==> src/rtl/ps2_key_decoder.sv <==
// rtl/ps2_key_decoder.sv - PS/2 Set-2 scan-code prefix decoder with show-ahead event FIFO
//
// Purpose: turns raw scan-code bytes into make/break key events. The E0
//   (extended) and F0 (break) prefixes are stripped. Controller responses
//   (00 AA EE FA FC FE FF) are discarded. Events go into a show-ahead FIFO
//   that uses a valid/ready handshake.
// Optional feature: define PS2_TYPEMATIC_FILTER_EN to suppress auto-repeat makes.
// Ports:
//   clk, rst        clock, synchronous active-high reset
//   byte_in         scan-code byte
//   byte_valid      one-cycle strobe qualifying byte_in
//   evt_ready       consumer takes the head event
//   evt_valid       FIFO holds at least one event
//   evt_code        head event key code, prefixes removed
//   evt_ext         head event was E0-prefixed
//   evt_break       head event is a key release
//   fifo_count      number of queued events
//   overflow        sticky flag: an event was dropped on a full FIFO
module ps2_key_decoder #(
  parameter int FIFO_DEPTH = 8,
  parameter int ADDR_W     = 3
) (
  input  logic              clk,
  input  logic              rst,
  input  logic [7:0]        byte_in,
  input  logic              byte_valid,
  input  logic              evt_ready,
  output logic              evt_valid,
  output logic [7:0]        evt_code,
  output logic              evt_ext,
  output logic              evt_break,
  output logic [ADDR_W:0]   fifo_count,
  output logic              overflow
);

  localparam logic [1:0] ST_IDLE   = 2'd0;
  localparam logic [1:0] ST_EXT    = 2'd1;
  localparam logic [1:0] ST_BRK    = 2'd2;
  localparam logic [1:0] ST_EXTBRK = 2'd3;

  localparam logic [ADDR_W:0]   FULL_CNT = (ADDR_W + 1)'(FIFO_DEPTH);
  localparam logic [ADDR_W-1:0] PTR_ONE  = ADDR_W'(1);
  localparam logic [ADDR_W:0]   CNT_ONE  = (ADDR_W + 1)'(1);

  logic [1:0] state, state_nx;
  logic       is_discard;
  logic       dec_push, dec_ext, dec_brk;
  logic       suppress;

  always_comb begin
    is_discard = 1'b0;
    case (byte_in)
      8'h00, 8'hAA, 8'hEE, 8'hFA, 8'hFC, 8'hFE, 8'hFF: is_discard = 1'b1;
      default: is_discard = 1'b0;
    endcase
  end

  // The prefix FSM moves only when byte_valid is high. A code byte always returns it to IDLE.
  always_comb begin
    state_nx = state;
    dec_push = 1'b0;
    dec_ext  = 1'b0;
    dec_brk  = 1'b0;
    if (byte_valid) begin
      if (is_discard) begin
        state_nx = ST_IDLE;
      end else begin
        case (state)
          ST_IDLE: begin
            if (byte_in == 8'hE0)      state_nx = ST_EXT;
            else if (byte_in == 8'hF0) state_nx = ST_BRK;
            else begin
              state_nx = ST_IDLE;
              dec_push = 1'b1;
            end
          end
          ST_EXT: begin
            if (byte_in == 8'hF0)      state_nx = ST_EXTBRK;
            else if (byte_in == 8'hE0) state_nx = ST_EXT;
            else begin
              state_nx = ST_IDLE;
              dec_push = 1'b1;
              dec_ext  = 1'b1;
            end
          end
          ST_BRK: begin
            // E0 after F0 is a protocol error. The break is dropped and the extension is kept.
            if (byte_in == 8'hE0)      state_nx = ST_EXT;
            else if (byte_in == 8'hF0) state_nx = ST_BRK;
            else begin
              state_nx = ST_IDLE;
              dec_push = 1'b1;
              dec_brk  = 1'b1;
            end
          end
          default: begin
            if (byte_in == 8'hE0 || byte_in == 8'hF0) state_nx = ST_IDLE;
            else begin
              state_nx = ST_IDLE;
              dec_push = 1'b1;
              dec_ext  = 1'b1;
              dec_brk  = 1'b1;
            end
          end
        endcase
      end
    end
  end

  always_ff @(posedge clk) begin
    if (rst) state <= ST_IDLE;
    else     state <= state_nx;
  end

`ifdef PS2_TYPEMATIC_FILTER_EN
  // The record holds the most recent make. A repeat of it is dropped until that key is released.
  logic       rec_valid;
  logic [7:0] rec_code;
  logic       rec_ext;
  logic       same_key;

  assign same_key = rec_valid && (rec_code == byte_in) && (rec_ext == dec_ext);
  assign suppress = dec_push && !dec_brk && same_key;

  always_ff @(posedge clk) begin
    if (rst) begin
      rec_valid <= 1'b0;
      rec_code  <= 8'h00;
      rec_ext   <= 1'b0;
    end else if (dec_push) begin
      if (!dec_brk) begin
        rec_valid <= 1'b1;
        rec_code  <= byte_in;
        rec_ext   <= dec_ext;
      end else if (same_key) begin
        rec_valid <= 1'b0;
      end
    end
  end
`else
  assign suppress = 1'b0;
`endif

  // A one-stage register between the decoder and the FIFO. Because of it, evt_valid rises one edge after the strobe edge.
  logic       push_q;
  logic [9:0] push_data_q;

  always_ff @(posedge clk) begin
    if (rst) begin
      push_q      <= 1'b0;
      push_data_q <= 10'd0;
    end else begin
      push_q      <= dec_push && !suppress;
      push_data_q <= {dec_ext, dec_brk, byte_in};
    end
  end

  // The FIFO stores each entry as {ext, brk, code}.
  logic [9:0]        mem [FIFO_DEPTH];
  logic [ADDR_W-1:0] wr_ptr, rd_ptr;
  logic [ADDR_W:0]   count;
  logic [9:0]        last_entry;
  logic [9:0]        head, out_entry;
  logic              full, do_pop, do_push;

  assign head      = mem[rd_ptr];
  assign evt_valid = (count != '0);
  assign full      = (count == FULL_CNT);
  assign do_pop    = evt_valid && evt_ready;
  // A pop in the same cycle frees a slot, so a push at full is still accepted.
  assign do_push   = push_q && (!full || do_pop);

  // When the FIFO is empty, the outputs keep showing the last popped entry.
  assign out_entry  = evt_valid ? head : last_entry;
  assign evt_ext    = out_entry[9];
  assign evt_break  = out_entry[8];
  assign evt_code   = out_entry[7:0];
  assign fifo_count = count;

  always_ff @(posedge clk) begin
    if (do_push) mem[wr_ptr] <= push_data_q;
  end

  always_ff @(posedge clk) begin
    if (rst) begin
      wr_ptr     <= '0;
      rd_ptr     <= '0;
      count      <= '0;
      last_entry <= 10'd0;
      overflow   <= 1'b0;
    end else begin
      if (do_push) wr_ptr <= wr_ptr + PTR_ONE;
      if (do_pop) begin
        rd_ptr     <= rd_ptr + PTR_ONE;
        last_entry <= head;
      end
      if (do_push && !do_pop)      count <= count + CNT_ONE;
      else if (do_pop && !do_push) count <= count - CNT_ONE;
      if (push_q && full && !do_pop) overflow <= 1'b1;
    end
  end

endmodule
==> config.mk <==
export PLATFORM = ihp-sg13g2
export DESIGN_NAME = ps2_key_decoder
export DESIGN_NICKNAME = d
export VERILOG_FILES = /design/src/rtl/ps2_key_decoder.sv
export SDC_FILE = /design/constraint.sdc
export NUM_CORES = 1
export LEC_CHECK = 0
export BUFFER_PORTS_ARGS = -buffer_cell sg13g2_buf_1
export CAP_MARGIN = 40
export CORE_AREA = 22 22 166 169
export CTS_CLUSTER_DIAMETER = 120
export CTS_CLUSTER_SIZE = 5
export DETAILED_ROUTE_END_ITERATION = 8
export DIE_AREA = 0 0 188 191
export PLACE_DENSITY_LB_ADDON = 0.3
export SLEW_MARGIN = 20
export SYNTH_ARGS = -nofsm -noshare
export SYNTH_HDL_FRONTEND = slang
export SYNTH_SLANG_ARGS = --single-unit
export TNS_END_PERCENT = 20
==> constraint.sdc <==
create_clock -name clk -period 2.65 [get_ports clk]
set_input_delay 0.1325 -clock clk [delete_from_list [all_inputs] [get_ports clk]]
set_output_delay 0.1325 -clock clk [all_outputs]
set_load 0.02 [all_outputs]
==> impl_metrics.ini, run 1 <==
[run_status]
outcome = finished, violations left
violations = max-fanout violations

[yosys]
syn_inst = 427
yosys-top-cells-area = dfrbpq_1 56%, mux2_1 18%, mux4_1 7.5%
synth_area_leader_cell = dfrbpq_1
ys_ff_latch = 117
syn_area_per_cell_um2 = 23.9
yosys.cell_count.top_type = dfrbpq_1
synthTopCellsByCount = 117 x dfrbpq_1, 103 x mux2_1, 34 x nor2_1
syn_area_um2 = 10200
ys_seq_area_share_pct = 56.1
synth.distinct_cells = 32
synthFlopType = dfrbpq_1
yosysWarnings = 1
synth_top_area_share_pct = 56.1

[worst_hold_path]
hold_start = byte_in[4]
hp-class = input port to register

[die]
core_um2 = 20600
io_pins = 28
rows = 38
num_tap_cells = 0
fp.dieW_um = 188
die_h_um = 191
die_area_um2 = 35900
start_util_pct = 49.6

[critical_path]
critPathRequiredTime_ns = 2.52
critPathLaunchType = register
worstSetupPathType = register to primary output
cp_data_arrival_time_ns = 1.84
path_delay_family = multiplexers
reg2reg_from = fifo_count[3]
crit_buf_inv = 2
crit_fanout = 8
cp-end-kind = primary output
crit_slowest_cell = buf_1
critical_path.cell_chain = buf_1 -> mux4_1 -> mux2_1 -> mux2_1 -> buf_1
slowest_delay_ns = 0.40

[clock_network]
cts_sinks = 117
cts_tree = done
cts.clk_slew.worst_paths_ns = 0.02
htree_levels = 5
numCtsBuffers = 49
clock_latency_ns = 0.37
cts_repair_resize_count = 0
cts_max_path_buffers = 3
clockRootBuffer = buf_8

[placement]
dpl_cell_area_um2 = 11000
dp_hpwl_mm = 12.1
io_buffers = 27
gp_congestion = 0.507
dp.cells = 558

[sta]
tns_ns = 0
fin_crit_sh_pct = 74.3
drv_fanout = 1
finalSetupViolCount = 0
clock_skew_ns = 0.00851
relSlewSlack_pct = 83.9
final_max_slew_viol_count = 0
hold_viol_final = 0
tightest_slew_ns = 0.403
min_period_ns = 1.97
rsz0062_at_grt = no
max_freq_mhz = 508

[power]
p_leak_nw = 590
power.total_w = 0.00557
power_density_nw_per_um2 = 440
vdd_drop_max_mv = 11.7

[detailed_routing]
wl_metal2_mm = 8.91
drcViolationCount = 0
wirelength_mm = 16.7
metal4WireLength_um = 362
drt_iter0_drc = 219
drt_first_pass_iters = 4
postRouteAntennaNets = 0
route.metal3.wl_mm = 7.44
via_per_inst = 5.82
via_count = 3641
post_drt_wl_per_cell_um = 26.7

[global_route]
grt_antenna_before_repair = 0
grt_pass1_wl_mm = 26.4
grt_max_degree = 17
grt_use_total_pct = 6.48
grt_pass1_vias = 3995
grt_overflow = 0

[cells_and_area]
layout.nets = 629
antennaDiodeCount = 0
final_layout_size_suffix_gt1_share_pct = 9.11
layout.cells.non_filler = 626
fill_cells = 991
fin_area_um2 = 12700
syn_to_final_growth_pct = 23.7

[flow_run]
maxCapViolations = 0
[path summary, 6_finish.rpt]
| check | to | slack (ns) | cells past startpoint |
|---|---|---|---|
| worst max-delay path | evt_ext | 0.68 | 5 |
| worst min-delay path | push_data_q[4] | 0.03 | 2 |
| worst max register to register | mem[3][8] | 1.10 | 6 |
| worst min register to register | overflow | 0.30 | 2 |
[kinds of logic after synthesis]
| kind of cell | Yosys count | share of synthesized area (%) |
|---|---|---|
| xor gates and xnor gates | 4 | 0.568 |
| DFF | 117 | 56.1 |
| and+or+nand+nor | 112 | 10.1 |
| other | 1 | 0.0710 |
| AOI/OAI and AO/OA | 22 | 1.99 |
| buffers and inverters | 48 | 5.50 |
| muxes | 123 | 25.7 |
[where the power goes]
part | switching, W | internal [W]
Combinational | 0.000200 | 0.000261
Clock | 0.000705 | 0.00180
Sequential | 0.0000581 | 0.00255
Total | 0.000963 | 0.00461
[what timing repair did]
action | CTS | global route
setup buffers | 0 | 0
hold buffers | 8 | 0
endpoints found under the hold margin | 9 | 0
[flip-flops by register name, summed over array words and instances (netlist names), named ones only]
signal,cells
wr_ptr,3
push_data_q,10
rd_ptr,3
state,2
fifo_count,4
last_entry,10
push_q,1
overflow,1
mem,80
[through the flow]
step	util [%]	worst slack, ns	hold WS [ns]
floorplan	-	1.46	0.219
global route	61.4	0.560	0.0192
global placement	53.1	1.07	0.282
finish	61.4	0.680	0.0285
CTS	61.4	0.650	0.0101
detailed placement	53.1	1.04	0.295
[area by class of cell]
| cell class | instances | area, um^2 | share of cell area [%] |
|---|---|---|---|
| Sequential cell | 117 | 5730 | 45.3 |
| Clock inverter | 11 | 59.9 | 0.473 |
| Clock buffer | 49 | 1500 | 11.9 |
| Tie cell | 117 | 849 | 6.71 |
| Inverter | 7 | 38.1 | 0.301 |
| Multi-Input combinational cell | 261 | 3920 | 31.0 |
| Timing Repair Buffer | 64 | 546 | 4.32 |
[layer usage]
metal,GRT usage (%),up-vias,part of all wire (%)
Metal1,-,1901,-
Metal2,16.4,1667,53
Metal3,10.3,73,45
Metal4,0,0,2.2
Metal5,0,-,0
[cells in the final DEF (no fill, tap or decap), types with 8 or more instances in the layout]
cell type,netlist,routed
tiehi,1,117
buf_8,9,33
mux2_1,103,103
a21oi_1,13,13
and2_1,8,8
buf_16,1,16
dlygate4sd3_1,0,8
buf_1,20,54
nor2_1,34,34
nor2b_1,16,16
dfrbpq_1,117,117
mux4_1,20,20
nand4_1,9,9
inv_1,7,18
nor3_1,14,14
o21ai_1,8,8
(Power assumes the default switching activity.)
==> run 2, diff against run 1 <==
- clock period: 2.65 -> 1.9 ns (I/O delays scaled with it)
==> impl_metrics.ini, run 2 (same netlist as run 1, synthesis figures left out) <==
[detailed_routing]
via_per_inst = 5.69
wirelength_mm = 16.6
metal4WireLength_um = 210
wl_metal2_mm = 9.17
via_count = 3576
route.metal3.wl_mm = 7.22
drt_iter0_drc = 197
drcViolationCount = 0
post_drt_wl_per_cell_um = 26.4
drt_first_pass_iters = 4
postRouteAntennaNets = 0

[die]
io_pins = 28
fp.dieW_um = 188
core_um2 = 20600
num_tap_cells = 0
rows = 38
start_util_pct = 49.6
die_area_um2 = 35900
die_h_um = 191

[power]
power_density_nw_per_um2 = 610
p_leak_nw = 586
vdd_drop_max_mv = 4.99

[critical_path]
worstSetupPathType = register to primary output
critPathLaunchType = register
crit_fanout = 7
cp_data_arrival_time_ns = 1.63
critPathRequiredTime_ns = 1.80
cp-end-kind = primary output

[sta]
hold_viol_final = 0
max_freq_mhz = 580
final_max_slew_viol_count = 0
fin_crit_sh_pct = 90.7
tns_ns = 0
finalSetupViolCount = 0
min_period_ns = 1.72
drv_fanout = 1
rsz0062_at_grt = no
clock_skew_ns = 0.0164
relSlewSlack_pct = 75.7
whs_ns = 0.171
fin_ws_ns = 0.177
tightest_slew_ns = 0.611

[clock_network]
clock_latency_ns = 0.37
cts_max_path_buffers = 3
numCtsBuffers = 49
htree_levels = 5
cts.clk_slew.worst_paths_ns = 0.02
cts_repair_resize_count = 0
holdBufCountCts = 10
postCtsSetupBuffers = 0
cts_tree = done
clockRootBuffer = buf_8
cts_sinks = 117

[global_route]
metal2_usage_pct = 16.9
grt_pass1_vias = 3815
grt.busiest_layer = Metal2
grt_max_degree = 17
grt_overflow = 0
grt_pass1_wl_mm = 26.5
grt_util_metal4_pct = 0
grt_use_total_pct = 6.50
grt_antenna_before_repair = 0
grt_util_metal3_pct = 9.94

[cells_and_area]
largestRegisters = mem (80), last_entry (10), push_data_q (10)
syn_to_final_growth_pct = 24.2
antennaDiodeCount = 0
final_layout_size_suffix_gt1_share_pct = 9.70
top_register = mem
layout.nets = 632
final_cell_mix = 117 x dfrbpq_1, 117 x tiehi, 103 x mux2_1
largest_register_ffs = 80

[placement]
dp_hpwl_mm = 12.1
io_buffers = 27
gp_congestion = 0.503
pre_cts_ws_ns = 0.471

[worst_hold_path]
hp-class = input port to register

[run_status]
violations = max-fanout violations
outcome = finished, violations left

[flow_run]
maxCapViolations = 0
## run 2: changes by cell type in the layout (fill, tap and decap cells not counted)
cell,delta
buf_4,-1
buf_2,+5
dlygate4sd3_1,+2
buf_1,-3
## run 2: worst paths after layout
check / end / from / cells after the start / slack, ns
worst max-delay path: evt_code[4] / register / 5 / 0.18
worst min-delay path: register / evt_ready / 5 / 0.17
worst max register to register: mem[3][4] / fifo_count[3] / 5 / 0.44
worst min register to register: overflow / overflow / 2 / 0.29
## run 2: worst max-delay path: stages, from the launching register on
cell and delay, ns:
dfrbpq_1 0.21, buf_1 0.31, mux4_1 0.34, mux2_1 0.15
mux2_1 0.12, buf_1 0.12
## run 2: routing by layer
metal	up-vias	part of all wire [%]
Metal4	0	1.3
Metal5	-	0
Metal2	1611	55
Metal3	49	44
Metal1	1916	-
## run 2: through the flow
stage,util [%],instance area (um^2),cells,power [W]
2_1_floorplan,-,11100,543,0.00418
3_3_place_gp,53.2,11000,559,0.00428
3_5_place_dp,53.2,11000,559,0.00430
4_1_cts,61.6,12700,629,0.00778
5_1_grt,61.6,12700,629,0.00799
6_report,61.6,12700,629,0.00775
## run 2: report_power, final
group	switching, W	total (W)	internal, W
Combinational	0.000284	0.000651	0.000367
Sequential	0.0000749	0.00363	0.00356
Clock	0.000958	0.00347	0.00251
Total	0.00132	0.00775	0.00643
## run 2: cell type report
cell class	count	area (um^2)
Fill cell	983	7920
Clock inverter	11	59.9
Inverter	7	38.1
Tie cell	117	849
Sequential cell	117	5730
Clock buffer	49	1500
Timing Repair Buffer	67	588
Multi-Input combinational cell	261	3920
==> run 3, diff against run 2 <==
- ABC_AREA: unset -> 1
- CORE_AREA: 22 22 166 169 -> 18 18 161 164
- DIE_AREA: 0 0 188 191 -> 0 0 179 182
==> impl_metrics.ini, run 3 <==
[yosys]
yosys.cell_count.top_type = o21ai_1
yosys-top-cells-area = dfrbpq_1 58%, o21ai_1 13%, nand2_1 7.4%
ys_ff_latch = 117
synthFlopType = dfrbpq_1
syn_area_um2 = 9960
synth_area_leader_cell = dfrbpq_1
synth_top_area_share_pct = 57.6
syn_inst = 635
syn_area_per_cell_um2 = 15.7
ys_seq_area_share_pct = 57.6
synthTopCellsByCount = 148 x o21ai_1, 117 x dfrbpq_1, 101 x nand2_1
synth.distinct_cells = 25
yosysWarnings = 1

[critical_path]
critPathRequiredTime_ns = 1.80
critPathLaunchType = register
worstSetupPathType = register to primary output
cp_data_arrival_time_ns = 1.63
cp-end-kind = primary output
crit_fanout = 8

[cells_and_area]
largestRegisters = mem (80), last_entry (10), push_data_q (10)
layout.cells.non_filler = 856
top_register = mem
final_layout_size_suffix_gt1_share_pct = 7.48
largest_register_ffs = 80
fill_cells = 1053
syn_to_final_growth_pct = 28.3
final_common_cell = o21ai_1
antennaDiodeCount = 0
seqCellArea_um2 = 5730
multi_input_area_um2 = 3630
final_core_util_pct = 62.4
final_cell_mix = 148 x o21ai_1, 117 x dfrbpq_1, 117 x tiehi
layout.nets = 859

[detailed_routing]
drt_iter0_drc = 325
via_count = 4763
drcViolationCount = 0
drt_first_pass_iters = 4
metal4WireLength_um = 747
postRouteAntennaNets = 0
via_per_inst = 5.56
route.metal3.wl_mm = 7.37
wirelength_mm = 18.1
post_drt_wl_per_cell_um = 21.2
routed.top_layer = Metal4
wl_metal2_mm = 10.0

[power]
p_leak_nw = 559
vdd_drop_max_mv = 18.5
power_density_nw_per_um2 = 628
power.total_w = 0.00802

[sta]
rsz0062_at_grt = no
drv_fanout = 1
fin_ws_ns = 0.174
relSlewSlack_pct = 87.4
clock_skew_ns = 0.00536
hold_viol_final = 0
finalSetupViolCount = 0
min_period_ns = 1.73
tns_ns = 0
fin_crit_sh_pct = 90.9
final_max_slew_viol_count = 0
tightest_slew_ns = 0.317
max_freq_mhz = 579

[placement]
pre_cts_ws_ns = 0.423
dp_hpwl_mm = 13.1
dp.cells = 786
io_buffers = 27
gp_congestion = 0.510

[clock_network]
htree_levels = 5
clock_latency_ns = 0.36
cts_tree = done
clockRootBuffer = buf_8
cts_sinks = 117
numCtsBuffers = 49
cts_max_path_buffers = 3
cts.clk_slew.worst_paths_ns = 0.02

[die]
num_tap_cells = 0
io_pins = 28
start_util_pct = 48.6
die_h_um = 182
core_um2 = 20500
fp.dieW_um = 179
die_area_um2 = 32600
rows = 38

[flow_run]
maxCapViolations = 0

[run_status]
outcome = finished, violations left
violations = max-fanout violations

[global_route]
grt_pass1_wl_mm = 30.0
grt_max_degree = 17
grt_pass1_vias = 4771
grt_overflow = 0
grt_antenna_before_repair = 0
grt_use_total_pct = 7.94

[worst_hold_path]
hp-class = input port to register
run 3: changes by cell type after synthesis, sizes merged, moves of 14 or more:
cell | before | now
mux2 | 103 | 0
a21oi | 13 | 52
nand2 | 7 | 106
nand3 | 6 | 26
nor2 | 34 | 48
nand2b | 3 | 20
o21ai | 8 | 148
inv | 7 | 53
mux4 | 20 | 0
run 3: cells by family after synthesis:
family	count (synthesis)	share of synthesized area, %
XOR/XNOR	1	0.146
buffers and inverters	92	5.94
AND/OR/NAND/NOR	222	17.8
other	1	0.0729
AO/OA/AOI/OAI	202	18.5
flip-flops	117	57.6
run 3: repair_timing:
item,4_1_cts,5_1_grt
resized for setup,0,3
setup endpoints to repair,0,5
hold buffers,10,0
setup buffers,0,0
endpoints found under the hold margin,12,0
run 3: report_power, final:
part / total (W) / internal [W] / switching (W)
combinational: 0.000839 / 0.000270 / 0.000568
sequential: 0.00370 / 0.00361 / 0.0000833
clock: 0.00348 / 0.00251 / 0.000975
run 3: path summary, 6_finish.rpt:
| check | from | to | slack, ns | cells after the start |
|---|---|---|---|---|
| max | register | evt_code[3] | 0.17 | 10 |
| min | evt_ready | fifo_count[3] | 0.1 | 5 |
| max reg2reg | fifo_count[0] | mem[3][2] | 0.47 | 8 |
| min reg2reg | mem[1][4] | mem[1][4] | 0.29 | 2 |
run 3: cell type report:
| cell class | count | area share (%) |
|---|---|---|
| sequential | 117 | 44.9 |
| clock buffer | 49 | 11.8 |
| inverter | 53 | 2.29 |
| multi-input combinational | 425 | 28.4 |
| tie | 117 | 6.65 |
| clock inverter | 11 | 0.469 |
| timing repair buffer | 84 | 5.54 |
run 3: through the flow:
| step | instance area, um^2 | hold slack [ns] |
|---|---|---|
| 3_3_place_gp | 11000 | 0.274 |
| 6_report | 12800 | 0.0998 |
| 2_1_floorplan | 10800 | 0.185 |
| 5_1_grt | 12800 | 0.118 |
| 4_1_cts | 12800 | 0.0840 |
| 3_5_place_dp | 11000 | 0.281 |
run 3: critical path, cell delays in order (launching register included):
cell      delay (ns)
dfrbpq_1        0.22
inv_2           0.08
buf_2           0.14
buf_1           0.14
buf_2           0.14
a21oi_1         0.09
o21ai_1         0.06
nand3_1         0.09
o21ai_1         0.08
a21oi_1         0.09
buf_1           0.13
run 3: layer usage:
metal / track usage (%) / up-vias
Metal2: 20.4 / 2153
Metal4: 0.203 / 0
Metal5: 0 / -
Metal1: - / 2511
Metal3: 12.0 / 99
